`src/rtl/wb_port_arbiter.sv`:
```
// Purpose : shares the register-file write port between pipeline WB and a multi-cycle unit,
//           queuing multi-cycle results and tracking their destinations for hazard stalls.
// Latency : pipeline writes appear 1 edge after WB; queued results pop no earlier than 1 edge after accept.
// Backpr. : mc_ready=0 while the FIFO is full; pipe_hold asks the pipeline for a bubble.
// Ports   : clk/reset; RegWrite/write_reg/write_back_data (pipeline WB in);
//           mc_valid/mc_write_reg/mc_write_data/mc_ready (multi-cycle result in);
//           issue_valid/issue_dest (scoreboard set); rs/rt/mc_busy_stall (hazard query);
//           pipe_hold; RegWrite_out/write_reg_out/write_back_data_out (registered RF write port).
module wb_port_arbiter #(
    parameter int DEPTH        = 2,
    parameter int STARVE_LIMIT = 4
) (
    input  logic        clk,
    input  logic        reset,
    input  logic        RegWrite,
    input  logic [4:0]  write_reg,
    input  logic [31:0] write_back_data,
    input  logic        mc_valid,
    input  logic [4:0]  mc_write_reg,
    input  logic [31:0] mc_write_data,
    output logic        mc_ready,
    input  logic        issue_valid,
    input  logic [4:0]  issue_dest,
    input  logic [4:0]  rs,
    input  logic [4:0]  rt,
    output logic        mc_busy_stall,
    output logic        pipe_hold,
    output logic        RegWrite_out,
    output logic [4:0]  write_reg_out,
    output logic [31:0] write_back_data_out
);

    localparam int AW = $clog2(DEPTH);
    localparam int PW = AW + 1;
    localparam int CW = $clog2(STARVE_LIMIT + 1);
    localparam logic [CW-1:0] LIMIT = CW'(STARVE_LIMIT);

    logic [4:0]    fifo_dest [DEPTH];
    logic [31:0]   fifo_data [DEPTH];
    logic [PW-1:0] wr_ptr;
    logic [PW-1:0] rd_ptr;
    logic [31:0]   busy;
    logic [31:0]   busy_nxt;
    logic [CW-1:0] starve_cnt;

    logic          empty;
    logic          full;
    logic          pipe_win;
    logic          pop;
    logic          push;
    logic          accept;
    logic [4:0]    head_dest;
    logic [31:0]   head_data;

    assign empty     = (wr_ptr == rd_ptr);
    // Extra MSB distinguishes full from empty when the index bits match.
    assign full      = (wr_ptr[AW] != rd_ptr[AW]) && (wr_ptr[AW-1:0] == rd_ptr[AW-1:0]);
    assign mc_ready  = !full;
    assign pipe_win  = RegWrite && (write_reg != 5'd0);
    assign pop       = !pipe_win && !empty;
    assign accept    = mc_valid && !full;
    // r0 results are handshaken but never stored.
    assign push      = accept && (mc_write_reg != 5'd0);
    assign head_dest = fifo_dest[rd_ptr[AW-1:0]];
    assign head_data = fifo_data[rd_ptr[AW-1:0]];

    assign mc_busy_stall = busy[rs] | busy[rt];
    assign pipe_hold     = full || (starve_cnt == LIMIT);

    // Set is applied after clear so a same-cycle reissue of the popped dest stays pending.
    always_comb begin
        busy_nxt = busy;
        if (pop) begin
            busy_nxt[head_dest] = 1'b0;
        end
        if (issue_valid) begin
            busy_nxt[issue_dest] = 1'b1;
        end
        busy_nxt[0] = 1'b0;
    end

    always_ff @(posedge clk) begin
        if (push) begin
            fifo_dest[wr_ptr[AW-1:0]] <= mc_write_reg;
            fifo_data[wr_ptr[AW-1:0]] <= mc_write_data;
        end
    end

    always_ff @(posedge clk) begin
        if (reset) begin
            wr_ptr              <= '0;
            rd_ptr              <= '0;
            busy                <= '0;
            starve_cnt          <= '0;
            RegWrite_out        <= 1'b0;
            write_reg_out       <= 5'd0;
            write_back_data_out <= 32'd0;
        end else begin
            if (push) begin
                wr_ptr <= wr_ptr + PW'(1);
            end
            if (pop) begin
                rd_ptr <= rd_ptr + PW'(1);
            end
            busy <= busy_nxt;

            if (pop || empty) begin
                starve_cnt <= '0;
            end else if (pipe_win && (starve_cnt != LIMIT)) begin
                starve_cnt <= starve_cnt + CW'(1);
            end

            // Address/data hold their last value on idle cycles.
            if (pipe_win) begin
                RegWrite_out        <= 1'b1;
                write_reg_out       <= write_reg;
                write_back_data_out <= write_back_data;
            end else if (pop) begin
                RegWrite_out        <= 1'b1;
                write_reg_out       <= head_dest;
                write_back_data_out <= head_data;
            end else begin
                RegWrite_out        <= 1'b0;
            end
        end
    end

endmodule

```
`config.mk`:
```
export PLATFORM = ihp-sg13g2
export DESIGN_NAME = wb_port_arbiter
export DESIGN_NICKNAME = d
export VERILOG_FILES = /design/src/rtl/wb_port_arbiter.sv
export SDC_FILE = /design/constraint.sdc
export NUM_CORES = 1
export LEC_CHECK = 0
export ABC_AREA = 0
export BUFFER_PORTS_ARGS = -buffer_cell sg13g2_buf_2
export CELL_PAD_IN_SITES_DETAIL_PLACEMENT = 0
export CELL_PAD_IN_SITES_GLOBAL_PLACEMENT = 1
export CORE_AREA = 25 25 226 229
export CTS_BUF_LIST = sg13g2_buf_16
export DETAILED_ROUTE_END_ITERATION = 7
export DIE_AREA = 0 0 251 254
export GPL_TIMING_DRIVEN = 0
export PLACE_DENSITY = 0.66
export SETUP_SLACK_MARGIN = 0.02
export SYNTH_ARGS = -nofsm -noshare
export SYNTH_HDL_FRONTEND = slang
export SYNTH_SLANG_ARGS = --single-unit
```
`constraint.sdc`:
```
create_clock -name clk -period 2.4 [get_ports clk]
set_clock_uncertainty 0.05 [all_clocks]
set_input_delay 0.36 -clock clk [delete_from_list [all_inputs] [get_ports clk]]
set_output_delay 0.36 -clock clk [all_outputs]
set_load 0.02 [all_outputs]
```
======== Yosys cells after proc, flatten, opt, wreduce, memory -nomap -nowiden ========
Memory sizes are Yosys's and may differ from the RTL's. A register that Yosys moved wholly into a read port is not among the register bits.
Index checks and enable logic that the tools add are counted.
cells by class
  $add $sub $neg .......................... 3
  $lt $le $gt $ge ......................... 6
  eq/ne operators ......................... 5
  muxes and demuxes ....................... 22
  bitwise logic cells ..................... 4
  reductions and logical operators ........ 17
operators by type and width
  cell                   number
  $mux W32               4
  $and A32 B32 Y32       1
  $not A32 Y32           1
  $or A32 B32 Y32        1
  $lt A5 B6 Y1 const B   4
  $mux W1                12
  $bmux W1 S5            2
  $demux W1 S5           2
  $ge A5 B1 Y1 const B   2
  $mux W5                2
  $reduce_bool A5 Y1     2
  $logic_and A1 B1 Y1    8
  $add A2 B1 Y2 const B  2
  $add A3 B1 Y3 const B  1
  $eq A3 B3 Y1 const B   1
  $logic_not A1 Y1       3
  $ne A3 B3 Y1 const B   1
  $eq A2 B2 Y1           1
  $logic_or A1 B1 Y1     2
  $reduce_bool A2 Y1     1
  $reduce_or A2 Y1       1
  $eq A1 B1 Y1           1
  $ne A1 B1 Y1           1
  $or A1 B1 Y1           1
word-level totals
  bits in registers ....................... 77
  RAM bits ................................ 74
  bits of input ports ..................... 94
  output and inout bits ................... 41
  logic and storage cells ................. 67
  memories kept ........................... 2
memory list
  memory     words  bits a word  read ports  clocked after memory_dff  write ports  line  RTL
  fifo_data  2      32           1           1                         1            39    logic [31:0] fifo_data [DEPTH];
  fifo_dest  2      5            1           1                         1            38    logic [4:0] fifo_dest [DEPTH];

======== Logic depth before layout (Yosys ltp) ========
Gate-level depths: netlist of the first run.
  word-level depth ........................ 9
  gate-level depth with buffers ........... 8
  gate-level depth less buffers ........... 5

======== Least setup slack after synthesis of the first run ========
Ideal clock, no wire load.
  path type ............................... input -> output
  from .................................... in rs[1]
  to ...................................... out mc_busy_stall
  arrival time ............................ 1.259 ns
  required time ........................... 1.990 ns
  path slack .............................. 0.731 ns
  stages .................................. 6
  path buffers ............................ 1
  cells stage by stage .................... buf_1 > mux4_1 > nand2b_1 > o21ai_1 > a221oi_1 > or4_1
between the ends
  cells in the longest elaborated chain, start to end .. 3
ends and longest elaborated chain
  item                           line  RTL
  start, declared                24    input logic [4:0] rs,
  $bmux W1 S5                    67    assign mc_busy_stall = busy[rs] | busy[rt];
  $mux W1 (implied by the code)  67
  $or A1 B1 Y1                   67
  end, declared                  26    output logic mc_busy_stall,
No other way between the ends. The select of a mux whose other input is x is not followed.

======== Final worst setup path of the first run ========
  from .................................... in rs[0]
  to ...................................... out mc_busy_stall
The elaborated chain is that of the path after synthesis.

==> results of run 1 <==
==> kinds of logic after synthesis <==
logic type | synth area share (%)
mux | 23.1
xor+xnor | 0.727
other cells | 0.0519
compound gates | 7.72
flops | 52.9
buf+inv | 4.59
simple gates | 10.9
==> Yosys cell counts <==
master,n
dfrbpq_1,151
mux2_1,151
nand2_1,117
a21oi_1,70
o21ai_1,39
buf_1,27
buf_2,13
mux4_1,13
nor3_1,10
buf_4,9
nand3_1,9
nor2_1,9
nor2b_1,9
and3_1,7
inv_1,7
nand2b_1,7
nand3b_1,5
nand4_1,5
xor2_1,4
a221oi_1,3
buf_16,3
xnor2_1,3
a21o_1,2
a22oi_1,2
nor4_1,2
or2_1,2
or4_1,2
buf_8,1
nand2b_2,1
tiehi,1
==> area by class of cell <==
| class | instances | area, um2 | share of cell area [%] |
|---|---|---|---|
| Sequential cell | 151 | 7400 | 39.4 |
| Multi-Input combinational cell | 472 | 5940 | 31.6 |
| Clock buffer | 49 | 2220 | 11.8 |
| Timing Repair Buffer | 164 | 1420 | 7.56 |
| Tie cell | 151 | 1100 | 5.84 |
| Buffer | 53 | 604 | 3.22 |
| Clock inverter | 9 | 49.0 | 0.261 |
| Inverter | 7 | 38.1 | 0.203 |
==> routing by layer <==
metal,vias up,share of wire (%),wire length (um)
Metal5,-,0,0
Metal4,0,1.1,368
Metal3,55,46,14800
Metal2,2562,53,17000
Metal1,3129,-,-
==> power by group through the flow <==
stage	Combinational, mW	Sequential (mW)	Clock, mW
finish	1.85	4.39	4.02
global route	2.03	4.44	4.18
CTS	1.88	4.40	4.06
detailed placement	1.87	4.42	0
global placement	1.79	4.41	0
floorplan	1.33	4.40	0
==> critical path, cell delays in order <==
cell,delay (ns)
buf_2,0.07
buf_2,0.09
buf_1,0.21
mux4_1,0.28
mux2_1,0.13
nand3_1,0.05
nand3_1,0.08
or4_1,0.21
buf_2,0.11
==> registers in the layout, summed over array words and instances, names as in the netlist, named ones only <==
register,cells
busy,31
fifo_data,64
write_back_data_out,32
starve_cnt,3
RegWrite_out,1
rd_ptr,2
fifo_dest,10
write_reg_out,5
wr_ptr,2
==> final timing paths <==
path | endpoint | depth (start not counted)
max reg2reg | fifo_data[0][23]$_DFFE_PP_ | 10
max | mc_busy_stall | 9
min | write_back_data_out[23]$_SDFFE_PP0P_ | 3
min reg2reg | fifo_data[1][19]$_DFFE_PP_ | 1
==> metrics by stage <==
step                util [%]  instance area (um2)  instances  hold slack, ns
floorplan                  -                15100        834           0.243
global placement        40.4                16200        960           0.258
detailed placement      41.1                16500        998           0.259
CTS                     46.8                18800       1056           0.162
global route            46.8                18800       1056           0.161
finish                  46.8                18800       1056           0.195
==> impl_metrics.yaml, run 1 <==
timing:
  rsz0062_at_grt: "no"
  drv_fanout: 1
  maxSlewViolCount: 0
  setup_ws_ns: 0.394
  setup_viol: 0
  fmax_mhz: 498
  period_share_pct: 83.6
  tightest_slew_ns: 0.655
  fin_setup_tns_ns: 0
  max-slew-margin-rel_pct: 73.9
  fin_crit_ns: 2.01
  hold_viol_final: 0
global_route:
  use_metal4_pct: 0
  grt_pass1_wl_mm: 47.8
  grtUsageTotal_pct: 6.77
  metal2_usage_pct: 16.0
  grt_max_degree: 17
  grtUsagemetal3_pct: 11.5
  overflow: 0
  antenna_found_initial: 0
  grt_pass1_vias: 6412
  top_usage_layer: "Metal2"
power:
  sw_frac_of_total_pct: 20.1
  power.total_mw: 10.3
  switchingPower_mw: 2.06
  p_comb_share_pct: 18.0
  ir_drop_mv: 18.7
  internal_power_mw: 8.19
  powerDensity_nw_per_um2: 546
  seqPwrFrac_pct: 42.8
  p_leak_nw: 1470
  p_clk_share_pct: 39.2
critical_path:
  start_kind: "primary input"
  end_kind: "output port"
  crit_required_ns: 1.99
  ff2ff_setup_slack_ns: 0.48
  crit_type: "in -> out"
  critPathMaxFanout: 8
  r2r-start: "rd_ptr[0]$_SDFFE_PP0P_"
  arrival_ns: 1.60
  critPathLaunch: "rs[0]"
floorplan:
  dieArea_um2: 63800
  ioPinCount: 135
  taps: 0
  die_y_um: 254
  core_um2: 40100
  initial_core_util_pct: 34.9
  rows: 53
  die_w_um: 251
run:
  cap_violations: 0
clock_tree:
  root_buffer: "buf_16"
  clock_latency_ns: 0.28
  cts_tree: "built"
  cts_num_sinks: 151
  clkSlewWorstSetupHoldPaths_ns: 0.02
  numCtsBuffers: 49
  htreeDepth: 5
  post-cts-setup-buffers: 0
  postCtsHoldBufs: 0
  cts_resized: 0
  cts_max_path_buffers: 3
synth:
  syn_area_um2: 14000
  ys_warn_count: 1
  synth.distinct_cells: 30
  synthCells: 684
  avgSynthCellArea_um2: 20.4
  synth_top_area_share_pct: 52.9
  ys_seq_area_share_pct: 52.9
  synth_top_area_cell: "dfrbpq_1"
  synthTopCellsByArea: "dfrbpq_1 53%, mux2_1 20%, nand2_1 6.1%"
  synth.ff_latch_count: 151
route:
  wl_per_cell_um: 30.4
  vias_per_cell: 5.44
  ant_nets: 0
  via_count: 5746
  drt_iter0_markers: 250
  firstDrtPassIters: 4
  drc_errors: 0
  wl_mm: 32.1
outcome:
  violations: "max-fanout violations"
  status: "finished with violations"
worst_hold_path:
  min_from: "write_back_data[23]"
  worstHoldPathType: "in -> reg"
finish:
  fillers: 2342
  syn_to_final_growth_pct: 34.2
  nets: 1143
  final_cell_mix: "151 x dfrbpq_1, 151 x tiehi, 151 x mux2_1"
  n_antenna_cell: 0
  drive_gt1_share_pct: 19.1
placement:
  dp_hpwl_mm: 25.4
  port_buffers: 126
  post-place-ws_ns: 0.258
  place.gp.congestion: 0.537
No activity file was read; power rests on OpenSTA's default activity.
==> run 2, diff against run 1 <==
--- a/config.mk
+++ b/config.mk
@@ -14,7 +14,7 @@
 export DETAILED_ROUTE_END_ITERATION = 7
 export DIE_AREA = 0 0 251 254
 export GPL_TIMING_DRIVEN = 0
-export PLACE_DENSITY = 0.66
+export PLACE_DENSITY = 0.69
 export SETUP_SLACK_MARGIN = 0.02
 export SYNTH_ARGS = -nofsm -noshare
 export SYNTH_HDL_FRONTEND = slang
==> constraint.sdc (replaced) <==
create_clock -name clk -period 1.8 [get_ports clk]
set_clock_uncertainty 0.05 [all_clocks]
set_input_delay 0.27 -clock clk [delete_from_list [all_inputs] [get_ports clk]]
set_output_delay 0.27 -clock clk [all_outputs]
set_load 0.02 [all_outputs]
==> impl_metrics.yaml, run 2 (synthesis results as in run 1) <==
global_route:
  grt_pass1_vias: 6413
  overflow: 0
  grt_pass1_wl_mm: 47.5
  grt_max_degree: 17
  antenna_found_initial: 0
  grtUsageTotal_pct: 6.72
floorplan:
  die_y_um: 254
  initial_core_util_pct: 34.9
  rows: 53
  core_um2: 40100
  ioPinCount: 135
  dieArea_um2: 63800
  die_w_um: 251
  taps: 0
critical_path:
  worstReg2RegEnd: "write_back_data_out[20]$_SDFFE_PP0P_"
  r2r-start: "rd_ptr[0]$_SDFFE_PP0P_"
  critPathMaxFanout: 8
  crit_type: "in -> out"
  ff2ff_setup_slack_ns: 0.20
  start_kind: "primary input"
  critPathLaunch: "rs[0]"
  end_kind: "output port"
  r2r_cells: 9
  crit_required_ns: 1.48
  crit_end: "mc_busy_stall"
  arrival_ns: 1.38
timing:
  fmax_mhz: 589
  setup_viol: 0
  rsz0062_at_grt: "no"
  hold_viol_final: 0
  fin_setup_tns_ns: 0
  period_share_pct: 94.3
  maxSlewViolCount: 0
  fin_crit_ns: 1.70
  tightest_slew_ns: 0.667
  drv_fanout: 1
  max-slew-margin-rel_pct: 73.4
clock_tree:
  clkSlewWorstSetupHoldPaths_ns: 0.02
  post-cts-setup-buffers: 0
  root_buffer: "buf_16"
  cts_max_path_buffers: 3
  postCtsHoldBufs: 0
  clock_latency_ns: 0.28
  cts_tree: "built"
  cts_num_sinks: 151
  numCtsBuffers: 49
  htreeDepth: 5
finish:
  largest_reg_flops: 64
  final-seq-area_um2: 7400
  final_cell_mix: "151 x dfrbpq_1, 151 x tiehi, 151 x mux2_1"
  final_util_pct: 46.9
  syn_to_final_growth_pct: 34.4
  nets: 1143
  drive_gt1_share_pct: 20.3
  fillers: 2330
  n_antenna_cell: 0
  layoutNonFillerInstCount: 1056
  multi_input_area_um2: 5950
route:
  metal2_length_mm: 16.5
  firstDrtPassIters: 4
  vias_per_cell: 5.46
  wl_metal3_mm: 15.0
  wl_metal4_um: 433
  via_count: 5767
  wl_per_cell_um: 30.3
  wl_mm: 31.9
  drt_iter0_markers: 241
  drc_errors: 0
  ant_nets: 0
outcome:
  status: "finished with violations"
  violations: "max-fanout violations"
power:
  p_leak_nw: 1470
  ir_drop_mv: 8.32
  powerDensity_nw_per_um2: 728
placement:
  placed_cells: 998
  place.gp.congestion: 0.532
  dp_hpwl_mm: 25.3
  port_buffers: 126
run:
  cap_violations: 0
worst_hold_path:
  whs_path_depth: 3
  worstHoldPathType: "in -> reg"
run 2: cell types whose count changed in the layout (fill, tap and decap cells not counted):
cell,change
nand2_2,+2
buf_2,+8
nand2_1,-2
buf_4,+2
buf_1,-10
run 2: metal layers:
metal	track usage, %	share of wire (%)
Metal3	11.6	47
Metal5	0	0
Metal2	15.6	52
Metal4	0.107	1.4
run 2: critical path: stages:
cell     delay, ns
buf_2         0.07
buf_2         0.09
buf_4         0.13
mux4_1        0.23
mux2_1        0.13
nand3_1       0.05
nand3_1       0.08
or4_1         0.21
buf_2         0.11
run 2: area by class of cell:
type / count / share of cell area (%)
sequential: 151 / 39.3
multi-input combinational: 472 / 31.6
clock buffer: 49 / 11.8
timing repair buffer: 164 / 7.70
tie: 151 / 5.83
buffer: 53 / 3.21
clock inverter: 9 / 0.261
inverter: 7 / 0.203
run 2: how the worst min path moves through the flow:
stage	endpoint	startpoint	slack [ns]
floorplan	busy[4]$_SDFF_PP0_	busy[4]$_SDFF_PP0_	0.24
global placement	fifo_data[0][1]$_DFFE_PP_	fifo_data[0][1]$_DFFE_PP_	0.26
detailed placement	fifo_dest[0][2]$_DFFE_PP_	fifo_dest[0][2]$_DFFE_PP_	0.26
CTS	write_back_data_out[4]$_SDFFE_PP0P_	write_back_data[4]	0.08
global route	write_back_data_out[5]$_SDFFE_PP0P_	write_back_data[5]	0.08
finish	write_back_data_out[3]$_SDFFE_PP0P_	write_back_data[3]	0.11
run 2: metrics by stage:
step	hold WS, ns	power (mW)	instance area (um2)	setup slack [ns]
final	0.106	13.7	18800	0.103
after global routing	0.0797	14.2	18800	0.0299
after CTS	0.0791	13.8	18800	0.0184
after detailed placement	0.260	8.37	16500	-0.242
after global placement	0.258	8.27	16200	0.141
after floorplan	0.243	7.64	15100	0.311
run 2: what timing repair did:
action	in CTS	in global routing
gates cloned	0	0
endpoints found under the setup margin	33	57
resized for setup	5	9
run 2: where the power goes:
group	switching [mW]	internal, mW	total (mW)
Clock	1.39	3.95	5.34
Sequential	0.280	5.58	5.86
Combinational	1.09	1.39	2.48
Total	2.76	10.9	13.7
